`config.mk`:
```
export PLATFORM = asap7
export DESIGN_NAME = midi_uart_rx
export DESIGN_NICKNAME = d
export VERILOG_FILES = /design/src/rtl/midi_pkg.sv /design/src/rtl/midi_uart_byte_rx.sv /design/src/rtl/midi_uart_rx.sv
export SDC_FILE = /design/constraint.sdc
export NUM_CORES = 1
export LEC_CHECK = 0
export BUFFER_PORTS_ARGS = -buffer_cell BUFx4_ASAP7_75t_R
export CORE_MARGIN = 2
export CORE_UTILIZATION = 51
export CORNER = WC
export CTS_CLUSTER_DIAMETER = 30
export DETAILED_ROUTE_END_ITERATION = 10
export PLACE_DENSITY = 0.72
export SETUP_SLACK_MARGIN = 40.0
export SYNTH_ARGS = -nofsm -noshare
export SYNTH_HDL_FRONTEND = slang
export SYNTH_HIERARCHICAL = 1
export SYNTH_MINIMUM_KEEP_SIZE = 0
export SYNTH_SLANG_ARGS = --single-unit
```
`constraint.sdc`:
```
# times in ps, capacitances in fF
create_clock -name clk -period 768 [get_ports clk]
set_input_delay 153.6 -clock clk [delete_from_list [all_inputs] [get_ports clk]]
set_output_delay 153.6 -clock clk [all_outputs]
set_load 10 [all_outputs]
```
`src/rtl/midi_pkg.sv`:
```
// Shared MIDI definitions: status nibbles, byte-class boundaries and
// state encodings for the serial receiver and the message parser.
package midi_pkg;

   localparam logic [3:0] NOTE_OFF     = 4'h8;
   localparam logic [3:0] NOTE_ON      = 4'h9;
   localparam logic [3:0] PROG_CHG     = 4'hC;
   localparam logic [3:0] CHAN_PRESS   = 4'hD;
   localparam logic [7:0] REALTIME_MIN = 8'hF8;
   localparam logic [7:0] SYSTEM_MIN   = 8'hF0;

   typedef enum logic [1:0] {
      RX_IDLE,
      RX_START,
      RX_DATA,
      RX_STOP
   } rx_state_t;

   typedef enum logic [1:0] {
      P_WAIT_STATUS,
      P_WAIT_D1,
      P_WAIT_D2
   } parse_state_t;

   // Program change and channel pressure carry a single data byte.
   function automatic logic one_data_byte(input logic [7:0] status);
      return (status[7:4] == PROG_CHG) || (status[7:4] == CHAN_PRESS);
   endfunction

endpackage

```
`src/rtl/midi_uart_byte_rx.sv`:
```
// 8N1 serial byte receiver: 2-FF synchroniser, mid-bit sampling FSM,
// registered byte/valid/framing-error outputs plus an early good-byte strobe.
module midi_uart_byte_rx
   import midi_pkg::*;
#(
   parameter int unsigned BIT_CYC = 1600
) (
   input  logic       clk,
   input  logic       rst_n,
   input  logic       i_rx,
   output logic [7:0] o_byte,
   output logic       o_byte_valid,
   output logic       o_framing_err,
   output logic       o_done,
   output logic [7:0] o_shift
);

   localparam int unsigned HALF_CYC = BIT_CYC / 2;
   localparam int unsigned CW       = $clog2(BIT_CYC);
   localparam logic [CW-1:0] BIT_LAST  = CW'(BIT_CYC - 1);
   localparam logic [CW-1:0] HALF_LAST = CW'(HALF_CYC - 1);

   rx_state_t      r_state, w_state_nxt;
   logic [CW-1:0]  r_cnt, w_cnt_nxt;
   logic [2:0]     r_bit, w_bit_nxt;
   logic [7:0]     r_shift, w_shift_nxt;
   logic           r_sync1, r_sync2;
   logic           r_byte_valid, r_framing_err;
   logic [7:0]     r_byte;
   logic           w_rx, w_good, w_bad;

   assign w_rx = r_sync2;

   always_comb begin
      w_state_nxt = r_state;
      w_cnt_nxt   = r_cnt + 1'b1;
      w_bit_nxt   = r_bit;
      w_shift_nxt = r_shift;
      w_good      = 1'b0;
      w_bad       = 1'b0;
      case (r_state)
         RX_IDLE: begin
            w_cnt_nxt = '0;
            if (!w_rx) w_state_nxt = RX_START;
         end
         RX_START: begin
            if (r_cnt == HALF_LAST) begin
               w_cnt_nxt   = '0;
               w_bit_nxt   = '0;
               w_state_nxt = w_rx ? RX_IDLE : RX_DATA;
            end
         end
         RX_DATA: begin
            if (r_cnt == BIT_LAST) begin
               w_cnt_nxt   = '0;
               w_shift_nxt = {w_rx, r_shift[7:1]};
               w_bit_nxt   = r_bit + 1'b1;
               if (r_bit == 3'd7) w_state_nxt = RX_STOP;
            end
         end
         RX_STOP: begin
            if (r_cnt == BIT_LAST) begin
               w_cnt_nxt   = '0;
               w_state_nxt = RX_IDLE;
               w_good      = w_rx;
               w_bad       = !w_rx;
            end
         end
         default: w_state_nxt = RX_IDLE;
      endcase
   end

   always_ff @(posedge clk or negedge rst_n) begin
      if (!rst_n) begin
         r_sync1       <= 1'b1;
         r_sync2       <= 1'b1;
         r_state       <= RX_IDLE;
         r_cnt         <= '0;
         r_bit         <= '0;
         r_shift       <= '0;
         r_byte        <= '0;
         r_byte_valid  <= 1'b0;
         r_framing_err <= 1'b0;
      end else begin
         r_sync1       <= i_rx;
         r_sync2       <= r_sync1;
         r_state       <= w_state_nxt;
         r_cnt         <= w_cnt_nxt;
         r_bit         <= w_bit_nxt;
         r_shift       <= w_shift_nxt;
         r_byte_valid  <= w_good;
         r_framing_err <= w_bad;
         if (w_good) r_byte <= r_shift;
      end
   end

   assign o_byte        = r_byte;
   assign o_byte_valid  = r_byte_valid;
   assign o_framing_err = r_framing_err;
   assign o_done        = w_good;
   assign o_shift       = r_shift;

endmodule

```
`src/rtl/midi_uart_rx.sv`:
```
// MIDI input front end: serial byte receiver plus a running-status
// channel-voice parser emitting note-on / note-off pulses.
module midi_uart_rx
   import midi_pkg::*;
#(
   parameter int unsigned CLK_HZ  = 50_000_000,
   parameter int unsigned BAUD    = 31250,
   parameter int unsigned CHANNEL = 0,
   parameter int unsigned OMNI    = 1
) (
   input  logic       clk,
   input  logic       rst_n,
   input  logic       midi_in,
   output logic [7:0] midi_data,
   output logic       midi_valid,
   output logic       note_off,
   output logic [6:0] velocity,
   output logic [7:0] byte_data,
   output logic       byte_valid,
   output logic       framing_err
);

   localparam int unsigned BIT_CYC = CLK_HZ / BAUD;
   localparam logic [3:0]  CHAN4   = 4'(CHANNEL);

   logic       w_done;
   logic [7:0] w_byte;

   midi_uart_byte_rx #(.BIT_CYC(BIT_CYC)) u_byte_rx (
      .clk           (clk),
      .rst_n         (rst_n),
      .i_rx          (midi_in),
      .o_byte        (byte_data),
      .o_byte_valid  (byte_valid),
      .o_framing_err (framing_err),
      .o_done        (w_done),
      .o_shift       (w_byte)
   );

   parse_state_t r_pstate, w_pstate_nxt;
   logic [7:0]   r_status, w_status_nxt;
   logic [6:0]   r_d1, w_d1_nxt;
   logic         w_complete, w_chan_ok, w_on, w_off;
   logic [7:0]   r_midi_data;
   logic [6:0]   r_velocity;
   logic         r_midi_valid, r_note_off;

   // Parser advances on the receiver's stop-bit strobe so its registered
   // pulses line up with byte_valid.
   always_comb begin
      w_pstate_nxt = r_pstate;
      w_status_nxt = r_status;
      w_d1_nxt     = r_d1;
      w_complete   = 1'b0;
      if (w_done) begin
         if (w_byte >= REALTIME_MIN) begin
            w_pstate_nxt = r_pstate;
         end else if (w_byte >= SYSTEM_MIN) begin
            w_pstate_nxt = P_WAIT_STATUS;
            w_status_nxt = '0;
         end else if (w_byte[7]) begin
            w_pstate_nxt = P_WAIT_D1;
            w_status_nxt = w_byte;
         end else begin
            case (r_pstate)
               P_WAIT_D1: begin
                  w_d1_nxt = w_byte[6:0];
                  if (!one_data_byte(r_status)) w_pstate_nxt = P_WAIT_D2;
               end
               P_WAIT_D2: begin
                  w_complete   = 1'b1;
                  w_pstate_nxt = P_WAIT_D1;
               end
               default: w_pstate_nxt = P_WAIT_STATUS;
            endcase
         end
      end
   end

   assign w_chan_ok = (OMNI != 0) || (r_status[3:0] == CHAN4);
   assign w_on  = w_complete && w_chan_ok && (r_status[7:4] == NOTE_ON) && (w_byte[6:0] != '0);
   assign w_off = w_complete && w_chan_ok &&
                  ((r_status[7:4] == NOTE_OFF) ||
                   ((r_status[7:4] == NOTE_ON) && (w_byte[6:0] == '0)));

   always_ff @(posedge clk or negedge rst_n) begin
      if (!rst_n) begin
         r_pstate     <= P_WAIT_STATUS;
         r_status     <= '0;
         r_d1         <= '0;
         r_midi_data  <= '0;
         r_velocity   <= '0;
         r_midi_valid <= 1'b0;
         r_note_off   <= 1'b0;
      end else begin
         r_pstate     <= w_pstate_nxt;
         r_status     <= w_status_nxt;
         r_d1         <= w_d1_nxt;
         r_midi_valid <= w_on;
         r_note_off   <= w_off;
         if (w_on || w_off) begin
            r_midi_data <= {1'b0, r_d1};
            r_velocity  <= w_byte[6:0];
         end
      end
   end

   assign midi_data  = r_midi_data;
   assign velocity   = r_velocity;
   assign midi_valid = r_midi_valid;
   assign note_off   = r_note_off;

endmodule

```
# Yosys cells after proc, flatten, opt, wreduce, memory -nomap -nowiden
# Index checks and enable logic that the tools add are counted.
dict set report word_totals {
  reg_bits 69
  inputBits 3
  elab_cells 89
}
dict set report op_classes {
  n_addsub 2
  n_lt_le_gt_ge 2
  n_eq_ne 18
  mux 28
  bitwise 3
  reduce_logical 20
}
# op count
set ops {}
lappend ops {{one-hot mux 11 bit (3 select lines)} 1}
lappend ops {{2-to-1 mux 11 bit} 2}
lappend ops {{2-to-1 mux 2 bit} 9}
lappend ops {{== test 4 bit (second input constant)} 4}
lappend ops {{greater-or-equal comparator 8 bit (second input constant)} 2}
lappend ops {{2-to-1 mux 8 bit} 2}
lappend ops {{adder 11 x 1 -> 11 bit (second input constant)} 1}
lappend ops {{== test 11 x 10 -> 1 bit (second input constant)} 1}
lappend ops {{== test 11 bit (second input constant)} 1}
lappend ops {{AND reduction 5 bit} 2}
lappend ops {{2-to-1 mux 1 bit} 9}
lappend ops {{AND reduction 3 bit} 3}
lappend ops {{!= test 2 x 1 -> 1 bit (second input constant)} 4}
lappend ops {{one-hot mux 2 bit (4 select lines)} 1}
lappend ops {{logical NOT 7 bit} 1}
lappend ops {{nonzero test 7 bit} 1}
lappend ops {{== test 2 bit (second input constant)} 3}
lappend ops {{2-to-1 mux 3 bit} 2}
lappend ops {{one-hot mux 3 bit (2 select lines)} 1}
lappend ops {{== test 2 x 1 -> 1 bit (second input constant)} 2}
lappend ops {{logical AND 1 bit} 4}
lappend ops {{!= test 4 x 3 -> 1 bit (second input constant)} 1}
lappend ops {{one-hot mux 2 bit (2 select lines)} 1}
lappend ops {{nonzero test 2 bit} 2}
lappend ops {{other kinds (9)} 13}

# Depth between registers and ports, before layout
# Gate-level depths: netlist of run 1.
dict set report depth {
  ltp_word 9
  depth_mapped 11
  depth_no_buf 7
}

# Modules after synthesis
# Netlist of run 1, hierarchy kept.
# module instances cells_per_inst area_each_um2
set by_module_without_submodules {}
lappend by_module_without_submodules {midi_uart_byte_rx 1 167 25.238}
lappend by_module_without_submodules {midi_uart_rx 1 131 19.873}

# Worst setup path before layout of run 1
# OpenSTA, ideal clock, no wires.
dict set report synth_timing {
  path_kind {flip-flop to flip-flop}
  start {reg u_byte_rx.r_cnt[0]}
  end {reg r_d1[6]}
  setup_ps 34.3
  arrival_time_ps 597.9
  required_ps 733.7
  slack_ps 135.8
  path_stages_with_launch 11
  n_path_buf 3
  synth_period_minus_slack_ps 632.2
  path_cell_list {DFFASRHQNx1 OR5x2 NOR2x1 AND4x1 BUFx2 BUFx3 INVx2 OR4x2 BUFx6f NAND2x1 OA21x2}
}
dict set report synth_between {
  elab_chain_len 4
}
# element line
set synth_lines {}
lappend synth_lines {{start, declared} midi_uart_byte_rx.sv:24} ;# logic [CW-1:0] r_cnt, w_cnt_nxt;
lappend synth_lines {{start signal, assigned} midi_uart_byte_rx.sv:88} ;# r_cnt <= w_cnt_nxt;
lappend synth_lines {{== test 11 bit} midi_uart_byte_rx.sv:62} ;# if (r_cnt == BIT_LAST) begin
lappend synth_lines {{2-to-1 mux 1 bit} midi_uart_byte_rx.sv:62}
lappend synth_lines {{2-to-1 mux 1 bit} midi_uart_byte_rx.sv:41} ;# case (r_state)
lappend synth_lines {{net w_done} midi_uart_rx.sv:26} ;# logic w_done;
lappend synth_lines {{AND reduction 5 bit (no source line)} n/a}
lappend synth_lines {{end signal, assigned} midi_uart_rx.sv:98} ;# r_d1 <= w_d1_nxt;
lappend synth_lines {{end, declared} midi_uart_rx.sv:42} ;# logic [6:0] r_d1, w_d1_nxt;
# The timed path passes the listed nets, and every way through them passes these cells.
# A chain may end at the register's enable or synchronous reset.

# Worst setup path after layout of run 1
dict set report layout_timing {
  start {reg u_byte_rx.r_cnt[0]}
  end {reg r_status[7]}
}
dict set report layout_between {
  elab_chain_len 4
}
# element line
set layout_lines {}
lappend layout_lines {{== test 11 bit} midi_uart_byte_rx.sv:62}
lappend layout_lines {{2-to-1 mux 1 bit} midi_uart_byte_rx.sv:62}
lappend layout_lines {{2-to-1 mux 1 bit} midi_uart_byte_rx.sv:41}
lappend layout_lines {{net w_done} midi_uart_rx.sv:26}
lappend layout_lines {{AND reduction 3 bit (no source line)} n/a}
lappend layout_lines {{end signal, assigned} midi_uart_rx.sv:97} ;# r_status <= w_status_nxt;
lappend layout_lines {{end, declared} midi_uart_rx.sv:41} ;# logic [7:0] r_status, w_status_nxt;
# The timed path passes the listed nets, and every way through them passes these cells.

==> impl_results.md, run 1 <==
- Clock period minus worst slack: between 500 and 600 ps
- Result of the run: completed
- Io pins: 30
- Post-Route Skew: around 12 ps
- Most common flop cell mapped by yosys: DFFASRHQNx1_ASAP7_75t_R
- Yosys top cell by area: DFFASRHQNx1_ASAP7_75t_R
- Number of max-cap violations: 0
- CTS clock-pin slew for the worst setup and hold paths: 52 ps
- Hold violation count in the final report: 0
- Proportion of synthesized flip-flops having asynchronous set or reset: 100.0%
- Largest fanout on the critical path: 19
- Delay contributed by the slowest stage of the critical path: roughly 130 ps
- Cell area after technology mapping: 45.11 um2
- Per-cell routed wire length: ~1.5 um
- Final global-route overflow total: 0
- Cells on worst reg2reg path: 8
- Proportion of layout cells with a drive suffix above 1: 25.89%
- Max clock buf depth: 2
- Y dimension of the die: ~13 um
- HPWL after detailed placement: 502.3 um
- Number of buffers inserted during clock tree synthesis: 9
- Initial Utilization: 52.60%
- Total Power Consumption: approximately 0.1 mW
- Number of sinks driven by the clock tree: 65
- Vias in the first global route: 2609
- Via count: 2865
- Count of inserted antenna diode cells: 0
- Post-synthesis cell count: 298
- M3 routing resource usage after global routing: 10.68%
- Floorplan die width: around 13 um
- Worst min-delay path category: flop to flop
- Area of placed instances: 51.28 um2
- Most heavily used metal layer in global routing: M3
- Latest clock arrival within the worst-skew pair: 97 ps
- Count of cell types in the netlist: 39
- Worst min-delay path startpoint: u_byte_rx/r_sync1
- Input/output buffers: 28
- Data required time of the worst path: 835 ps
- FF+latch count, synth: 65
- Startpoint types: flop
- Leakage Power: 620.5 nW
- Syn_area_per_cell: 0.1514 um2
- H-tree depth: 3
- Number of gates resized after CTS: 0
- Worst slew pin tran: 243.0 ps
- Worst slew slack as a fraction of its limit: 24.06%
- Cts-stage hold buffer count: 0
- M4 GRT Util: 1.522%
- Final GP Congestion: 0.5378
- Detail Route M4 WL: 44 um
- Die footprint: 179.7 um2
- Fraction of synthesized cell area taken by the top area cell type: 54.62%
- Slowest cell on crit path: DFFASRHQNx1_ASAP7_75t_R
- Largest net degree at the start of global routing: 66
- Setup slack, reg-to-reg: 180 ps
- Start-to-end type of the worst setup path: flop to flop
- Arrival time at the worst endpoint: 655 ps
- Per-cell via count in the routed design: 6.201
- CP Launch Point: u_byte_rx/r_cnt[0]
- Synth warnings: 33
- Setup repair after global routing missed its margin: no
- Total wirelength of the detailed-routed design: ~710 um
- Final-report max-slew violation count: 0
- Setup Fix Bufs, Post-CTS: 0
- CTS tree: built
- Portion of the post-synthesis area used by sequential elements: 54.62%
- Number of nets with antenna violations after detailed routing: 0
- Area Overhead vs Synth: 16.97%
- P per Cell Area: 1852 mW/mm2
- Row count: 34
- CP Capture Type: flop
- Gr usage total: 4.951%
- Setup violation total in the final timing report: 0
- Fmax: around 1.7 GHz
- M3 wire length: 373 um
- Post-route cell area: 52.77 um2
- Biggest area contributors in the synthesized netlist: DFFASRHQNx1_ASAP7_75t_R (55%), NAND2x1_ASAP7_75t_R (6.6%), OA21x2_ASAP7_75t_R (6.6%)
- Aggregate negative setup slack: 0 ps
- Length of routed wiring on M2: 274 um
- R2R Path Start: u_byte_rx/r_cnt[0]
- Crit share post-route: 76.58%
- Drt first pass iters: 3
- Global-route wire length before repair: 1186 um
- DRC: 0
- Clock root buffer: BUFx2_ASAP7_75t_R
- M2 Usage GRT: 10.20%
- 1st-iter DRT viols: 68
- CP cell instances: OR5x2 -> NOR2x1 -> AND4x1 -> BUFx2 -> NAND2x1 -> AO21x1 -> AO22x1 -> INVx1
- Number of nets in the finished design: 392
- Peak VDD IR: about 0.73 mV
- WHS Path Cells: 1
- Core outline area: 85.76 um2
-- worst max-delay path, delay by kind of cell, from the launching register on --
kind            cells  cell delay (ps)
flops               1              125
simple gates        4              247
buf+inv             2               96
compound gates      2               91
-- state kept, by name (all words and copies together) (netlist names) --
signal                   cells
r_pstate                     2
r_status                     4
u_byte_rx/o_byte             8
velocity                     7
u_byte_rx/o_shift            8
u_byte_rx/r_state            2
u_byte_rx/r_cnt             11
u_byte_rx/r_sync2            1
u_byte_rx/r_sync1            1
midi_valid                   1
r_d1                         7
u_byte_rx/o_byte_valid       1
u_byte_rx/r_bit              3
note_off                     1
midi_data                    7
u_byte_rx/o_framing_err      1
-- where the power goes --
| group | leakage [nW] | switching, mW | internal, mW |
|---|---|---|---|
| sequential | 122 | 0.0000662 | 0.0437 |
| clock | 23.5 | 0.0297 | 0.0198 |
| combinational | 475 | 0.00359 | 0.000247 |
| total | 620 | 0.0334 | 0.0638 |
-- through the flow --
| stage | hold slack [ps] | utilization [%] | cells | worst slack [ps] |
|---|---|---|---|---|
| final | 58.77 | 61.53 | 462 | 179.9 |
| after global routing | 53.11 | 61.53 | 462 | 160.7 |
| after detailed placement | 68.80 | 59.79 | 446 | 189.8 |
| after CTS | 59.48 | 61.53 | 462 | 178.8 |
| after floorplan | 67.23 | - | 361 | 135.8 |
| after global placement | 68.51 | 59.79 | 446 | 198.8 |
-- cells in the final DEF (no fill, tap or decap), types with 4 or more instances in the layout --
cell type / Yosys / final
AND2x2_ASAP7_75t_R: 7 / 7
AND3x1_ASAP7_75t_R: 24 / 24
AO21x1_ASAP7_75t_R: 10 / 10
AOI21x1_ASAP7_75t_R: 10 / 10
BUFx2_ASAP7_75t_R: 3 / 10
BUFx4_ASAP7_75t_R: 0 / 28
DFFASRHQNx1_ASAP7_75t_R: 65 / 65
INVx1_ASAP7_75t_R: 51 / 51
NAND2x1_ASAP7_75t_R: 34 / 34
NOR2x1_ASAP7_75t_R: 5 / 5
OA21x2_ASAP7_75t_R: 29 / 29
OAI21x1_ASAP7_75t_R: 5 / 5
OR3x1_ASAP7_75t_R: 9 / 9
OR5x2_ASAP7_75t_R: 4 / 4
TIEHIx1_ASAP7_75t_R: 2 / 65
-- logic make-up (layout without fill, tap and decap cells) --
kind of cell	Yosys count	after routing	share of synthesized area (%)
simple gates	100	100	20.72
buf+inv	65	98	8.533
flops	65	65	54.62
xor+xnor	3	3	1.099
compound gates	62	62	14.74
other cells	3	66	0.2909
-- layer usage --
layer  vias up  share of wire, %
M1        1090                 -
M2        1639                39
M3         111                53
M4          25               6.2
M5           0               2.1
M6           0                 0
M7           -                 0
-- cells in the mapped netlist, types with 4 or more instances --
| library cell | instances |
|---|---|
| OA21x2_ASAP7_75t_R | 29 |
| DFFASRHQNx1_ASAP7_75t_R | 65 |
| AOI21x1_ASAP7_75t_R | 10 |
| OR3x1_ASAP7_75t_R | 9 |
| NAND2x1_ASAP7_75t_R | 34 |
| AO21x1_ASAP7_75t_R | 10 |
| INVx1_ASAP7_75t_R | 51 |
| OAI21x1_ASAP7_75t_R | 5 |
| NOR2x1_ASAP7_75t_R | 5 |
| AND2x2_ASAP7_75t_R | 7 |
| BUFx6f_ASAP7_75t_R | 5 |
| AND3x1_ASAP7_75t_R | 24 |
| OR5x2_ASAP7_75t_R | 4 |
-- final timing paths --
path	to
min in group asynchronous	u_byte_rx/o_byte[2]
worst min register to register	u_byte_rx/r_sync2
worst max-delay path	r_status[7]
worst min-delay path	u_byte_rx/r_sync2
worst max register to register	r_status[7]
max in group asynchronous	u_byte_rx/r_sync1
-- area by class of cell --
type / instances / area, um2
Fill cell: 462 / 32.99
Clock buffer: 11 / 1.035
Tie cell: 66 / 2.887
Sequential cell: 65 / 24.64
Tap cell: 68 / 1.983
Timing Repair Buffer: 29 / 2.931
Inverter: 53 / 2.347
Clock inverter: 5 / 0.4520
Multi-Input combinational cell: 165 / 16.49
Power figures use the tool's default switching activity.
==> inputs of run 2 (changes only) <==
Settings changed: ABC_AREA set to 1, PLACE_DENSITY 0.72 to 0.74.
Clock period 768 ps to 510 ps, I/O delays scaled along.
==> run 2 against run 1 <==
First-iteration DRC count increased by 56%. Flip-flop and latch count did not move. Maximum frequency grew 31%. Cell area is 23% higher. Critical endpoint is now midi_data[2]. Largest cell class is now multi-input gates. Largest power group unchanged. Highest routed layer unchanged.
==> impl_results.md, run 2 <==
- Clock period minus worst slack: 449.7 ps
- Worst slew pin tran: roughly 260 ps
- Hold WS: 38.70 ps
- Row count: 37
- Leading post-synthesis cells by instance count: INVx1_ASAP7_75t_R (71), DFFASRHQNx1_ASAP7_75t_R (65), NAND2x1_ASAP7_75t_R (49)
- Fraction of synthesized cell area taken by the top area cell type: 45.65%
- Input/output buffers: 28
- Most common flop cell mapped by yosys: DFFASRHQNx1_ASAP7_75t_R
- Number of inserted filler cells in the final layout: 519
- Proportion of layout cells with a drive suffix above 1: 24.85%
- Most common cell after layout, fill and taps aside: INVx1_ASAP7_75t_R
- Result of the run: completed
- Hold violation count in the final report: 0
- Area of placed instances: 62.46 um2
- DRC: 0
- Drt first pass iters: 3
- Initial Utilization: 52.94%
- 1st-iter DRT viols: 106
- Syn_area_per_cell: 0.1451 um2
- CP Capture Type: flop
- Die footprint: 204.1 um2
- Commonest non-fill, non-tap cells in the layout: INVx1_ASAP7_75t_R (69), DFFASRHQNx1_ASAP7_75t_R (65), TIEHIx1_ASAP7_75t_R (65)
- Number of sinks driven by the clock tree: 65
- Length of routed wiring on M2: 343 um
- Final global-route overflow total: 0
- Total wirelength of the detailed-routed design: 851 um
- Leakage Power: 719.2 nW
- Yosys top cell by area: DFFASRHQNx1_ASAP7_75t_R
- H-tree depth: 3
- Post-synthesis cell count: 372
- Worst min-delay path category: input port to flop
- Count of cell types in the netlist: 29
- P per Cell Area: 2217 mW/mm2
- Register name with the most flops: u_byte_rx/r_cnt
- Final GP Congestion: 0.5379
- Utilization after layout: 63.52%
- Largest net degree at the start of global routing: 66
- Arrival time at the worst endpoint: 513 ps
- Cell area after technology mapping: between 50 and 60 um2
- Per-cell routed wire length: 1.496 um
- Gr usage total: 5.383%
- CTS clock-pin slew for the worst setup and hold paths: 47 ps
- Crit path setup slack, layout: 60.25 ps
- Clock root buffer: BUFx2_ASAP7_75t_R
- Per-cell via count in the routed design: 5.791
- Multi-input logic area: 25.05 um2
- M3 wire length: roughly 430 um
- Post-Route Skew: 8.901 ps
- Max clock buf depth: 2
- Latest clock arrival within the worst-skew pair: roughly 94 ps
- Startpoint types: flop
- Worst Setup EP: midi_data[2]
- Total Power Consumption: roughly 0.14 mW
- Detail Route M4 WL: 55 um
- Portion of the post-synthesis area used by sequential elements: a little under half
- Most frequent cell after synthesis: INVx1_ASAP7_75t_R
- Core outline area: roughly 100 um2
- Cells on worst reg2reg path: 9
- Number of nets with antenna violations after detailed routing: 0
- Proportion of synthesized flip-flops having asynchronous set or reset: 100.0%
- Count of inserted antenna diode cells: 0
- Final-report max-slew violation count: 0
- Flip-flop count of the largest register, all copies and words added: 11
- Post-Place Worst Slack: 11.22 ps
- Setup violation total in the final timing report: 0
- Floorplan die width: 14.29 um
- Largest fanout on the critical path: 14
- Area Overhead vs Synth: 19.99%
- Setup slack, reg-to-reg: 60 ps
- Number of nets in the finished design: 495
- Flip-flop and latch area: about 25 um2
- Start-to-end type of the worst setup path: flop to flop
- Peak VDD IR: 1.082 mV
- Global-route wire length before repair: around 1500 um
- Worst flop-to-flop path endpoint: midi_data[2]
- FF+latch count, synth: 65
- R2R Path Start: u_byte_rx/r_cnt[3]
- Y dimension of the die: 14.29 um
- Vias in the first global route: between 3000 and 4000
- Fmax: 2.223 GHz
- Via count: 3295
- Io pins: 30
- Setup repair after global routing missed its margin: no
- Synth warnings: 33
- Crit share post-route: 88.19%
- Data required time of the worst path: 573 ps
- Worst slew slack as a fraction of its limit: 20.08%
- CTS tree: built
- Post-route cell area: 64.76 um2
- Number of max-cap violations: 0
- Number of buffers inserted during clock tree synthesis: 9
- CP Launch Point: u_byte_rx/r_cnt[3]
- HPWL after detailed placement: around 630 um
- Biggest area contributors in the synthesized netlist: DFFASRHQNx1_ASAP7_75t_R (46%), NAND3x1_ASAP7_75t_R (9.5%), NAND2x1_ASAP7_75t_R (7.9%)
[run 2: cell types whose count changed in the layout (fill, tap and decap cells not counted), sizes merged, moves of 16 or more]
cell	previous run	this run
AND3	25	9
OA21	29	1
BUF	40	71
NAND3	0	33
INV	58	75
NAND2	35	63
NOR2	5	37
[run 2: kinds of logic (layout without fill, tap and decap cells)]
family	after synthesis	in the layout	synth area share [%]
simple gates	166	166	34.52
flops	65	65	45.65
xor+xnor	3	3	0.8914
compound gates	49	49	9.562
buf+inv	86	146	9.130
other cells	3	66	0.2431
[run 2: metrics by stage]
stage / std cells / TNS (ps)
global route: 569 / 0
finish: 569 / 0
detailed placement: 544 / 0
CTS: 564 / 0
global placement: 544 / 0
floorplan: 435 / -316.6
[run 2: metal layers]
metal | track usage, % | up-vias | share of wire (%)
M5 | 1.685 | 0 | 2.4
M4 | 1.496 | 31 | 6.5
M1 | - | 1303 | -
M2 | 12.61 | 1820 | 40
M7 | 0 | - | 0
M3 | 10.46 | 141 | 51
M6 | 0 | 0 | 0
[run 2: worst max-delay path: stages, from the launching register on]
cell,delay (ps)
DFFASRHQNx1_ASAP7_75t_R,116
NOR2x2_ASAP7_75t_R,37
NAND3x2_ASAP7_75t_R,28
NOR2x2_ASAP7_75t_R,25
NAND2x2_ASAP7_75t_R,25
INVx8_ASAP7_75t_R,17
AND4x1_ASAP7_75t_R,65
BUFx6f_ASAP7_75t_R,52
NAND3x1_ASAP7_75t_R,24
NAND2x1_ASAP7_75t_R,25
[run 2: worst min path at each step]
| stage | slack, ps | depth (start not counted) | start | end |
|---|---|---|---|---|
| after floorplan | 59 | 0 | rst_n | u_byte_rx/r_sync1 |
| after global placement | 68 | 1 | u_byte_rx/r_sync1 | u_byte_rx/r_sync2 |
| after detailed placement | 68 | 1 | u_byte_rx/r_sync1 | u_byte_rx/r_sync2 |
| after CTS | 9 | 1 | midi_in | u_byte_rx/r_sync1 |
| after global routing | 26 | 2 | midi_in | u_byte_rx/r_sync1 |
| final | 39 | 2 | midi_in | u_byte_rx/r_sync1 |
[run 2: where the power goes]
group / switching, mW / internal (mW) / total (mW)
clock network: 0.0390 / 0.0318 / 0.0709
logic: 0.00556 / 0.000524 / 0.00666
registers: 0.0000750 / 0.0659 / 0.0661
[run 2: final cells by class]
cell class / instances / share of cell area [%]
well taps: 74 / 3.332
multi-input cells: 218 / 38.68
tie cells: 66 / 4.457
clock inverters: 2 / 0.2251
inverters: 73 / 5.155
repair buffers: 59 / 8.240
flip-flops and latches: 65 / 38.05
clock buffers: 12 / 1.869
[run 2: repair_timing]
action	CTS	global route
pin swaps	1	3
hold endpoints to repair	0	1
setup endpoints to repair	16	16
resized for setup	3	0
setup buffers	6	4
hold buffers	0	1
==> inputs of run 3 (changes only) <==
Settings changed: MAX_ROUTING_LAYER set to M5, PLACE_DENSITY 0.74 to 0.71.
Clock period 510 ps to 540 ps, I/O delays scaled along.
==> run 3 against run 2 <==
Sequential share of layout area grew 0.87 points. Final cell count shrank 2.3%. Largest cell class is now sequential cells. Critical path depth is the same. Core utilization fell by 1.4 points. Total power is 1.8% lower. Maximum frequency shrank 7.1%. Sequential power is 5.4% lower.
==> impl_results.md, run 3 (synthesis gave the netlist of run 2 again) <==
- Result of the run: completed
- Register share of total power: between 40% and 50%
- Latest clock arrival within the worst-skew pair: around 95 ps
- Utilization after layout: 62.11%
- Worst slew slack as a fraction of its limit: 27.11%
- Area Overhead vs Synth: 17.32%
- Data required time of the worst path: between 600 and 700 ps
- H-tree depth: 3
- Commonest non-fill, non-tap cells in the layout: INVx1_ASAP7_75t_R (69), DFFASRHQNx1_ASAP7_75t_R (65), TIEHIx1_ASAP7_75t_R (65)
- Number of nets with antenna violations after detailed routing: 0
- Setup repair after global routing missed its margin: no
- Aggregate negative setup slack: 0 ps
- Worst slew pin tran: 233.3 ps
- CP Capture Type: flop
- Worst min-delay path category: input port to flop
- CTS clock-pin slew for the worst setup and hold paths: 47 ps
- Core outline area: 102.0 um2
- Most common cell after layout, fill and taps aside: INVx1_ASAP7_75t_R
- Die footprint: 204.1 um2
- Number of buffers inserted during clock tree synthesis: 9
- Per-cell via count in the routed design: 5.719
- Vias in the first global route: between 2000 and 3000
- Slowest cell on crit path: DFFASRHQNx1_ASAP7_75t_R
- P per Cell Area: 2226 mW/mm2
- Final global-route overflow total: 0
- Clock power frac: 51.4%
- DRC: 0
- Row count: 37
- HPWL after detailed placement: 620.2 um
- Via count: 3180
- Delay contributed by the slowest stage of the critical path: 129 ps
- Io pins: 30
- Drt first pass iters: 2
- Clock period minus worst slack: between 400 and 500 ps
- Number of max-cap violations: 0
- Final GP Congestion: around 0.6
- Largest net degree at the start of global routing: 66
- Largest fanout on the critical path: 8
- Startpoint types: flop
- CTS tree: built
- Peak VDD IR: between 1 and 1.5 mV
- Per-cell routed wire length: 1.522 um
- Count of inserted antenna diode cells: 0
- Sw power: about 0.043 mW
- Hold violation count in the final report: 0
- Register name with the most flops: u_byte_rx/r_cnt
- Y dimension of the die: 14.29 um
- Input/output buffers: 28
- Cts-stage hold buffer count: 0
- Proportion of layout cells with a drive suffix above 1: 21.99%
- Final-report max-slew violation count: 0
- Switch share: 30.59%
- Start-to-end type of the worst setup path: flop to flop
- Int Power: 0.09714 mW
- CP cell instances: NOR2x2 -> NAND3x2 -> NOR2x2 -> NAND2x2 -> INVx5 -> AND4x2 -> NAND2x2 -> BUFx2 -> NOR2x1
- Arrival time at the worst endpoint: 551 ps
- Setup violation total in the final timing report: 0
- Post-Route Skew: 9.182 ps
- Clock root buffer: BUFx2_ASAP7_75t_R
- Number of sinks driven by the clock tree: 65
- Fmax: 2.065 GHz
- Combinational power share: 4.3%
- Total Power Consumption: approximately 0.14 mW
- 1st-iter DRT viols: 73
- Crit share post-route: 89.68%
- Floorplan die width: 14.29 um
- Number of nets in the finished design: 481
- Leakage Power: 694.5 nW
- Global-route wire length before repair: 1447 um
- Max clock buf depth: 2
- Gr usage total: under 10%
- Flip-flop count of the largest register, all copies and words added: 11
- Total wirelength of the detailed-routed design: 846 um
- Initial Utilization: a little over half
- Number of inserted filler cells in the final layout: 561
run 3: power by group through the flow:
stage / Combinational, mW / Clock, mW / Sequential, mW
floorplan: 0.00352 / 0 / 0.0646
global placement: 0.00588 / 0 / 0.0646
detailed placement: 0.00591 / 0 / 0.0646
CTS: 0.00592 / 0.0735 / 0.0625
global route: 0.00658 / 0.0774 / 0.0624
finish: 0.00602 / 0.0725 / 0.0625
run 3: area by class of cell:
cell class                      count  area [um2]  share of cell area [%]
Clock buffer                       14       1.414                   2.233
Clock inverter                      1     0.07290                  0.1151
Inverter                           73       3.295                   5.204
Multi-Input combinational cell    219       24.63                   38.89
Sequential cell                    65       24.64                   38.91
Tap cell                           74       2.158                   3.408
Tie cell                           66       2.887                   4.559
Timing Repair Buffer               44       4.228                   6.677
run 3: per-layer routing:
metal	global-route usage, %	wire, um	vias to the layer above
M7	-	0	-
M6	-	0	0
M5	2.053	23	0
M4	1.420	58	25
M3	9.928	409	135
M2	12.96	354	1740
M1	-	-	1280
run 3: final timing paths:
check	start	to	slack, ps	cells past startpoint
worst max-delay path	u_byte_rx/r_cnt[5]	note_off	56	9
worst min-delay path	midi_in	u_byte_rx/r_sync1	19	1
worst max register to register	u_byte_rx/r_cnt[5]	note_off	56	9
worst min register to register	u_byte_rx/r_sync1	u_byte_rx/r_sync2	68	1
max in group asynchronous	rst_n	u_byte_rx/r_sync1	375	1
min in group asynchronous	rst_n	u_byte_rx/o_byte[4]	54	1
run 3: worst max-delay path: cells and delay by family, from the launching register on:
kind          cells  cell delay (ps)
simple gates      7              264
flops             1              129
buf+inv           2               60
run 3: through the flow:
stage                     hold slack (ps)  area (um2)  setup WS [ps]  instances
after CTS                           14.11       63.12          42.57        555
after detailed placement            68.81       60.90          40.19        532
after global placement              67.89       60.90          47.67        532
final                               18.53       63.32          55.70        556
after floorplan                     65.16       57.04         -4.959        435
after global routing                5.333       63.32          40.68        556
run 3: repair_timing:
| action | 4_1_cts | 5_1_grt |
|---|---|---|
| pin swaps | 1 | 1 |
| setup endpoints to repair | 14 | 15 |
| setup buffers | 7 | 1 |
| resized for setup | 5 | 2 |
| gates cloned | 1 | 0 |
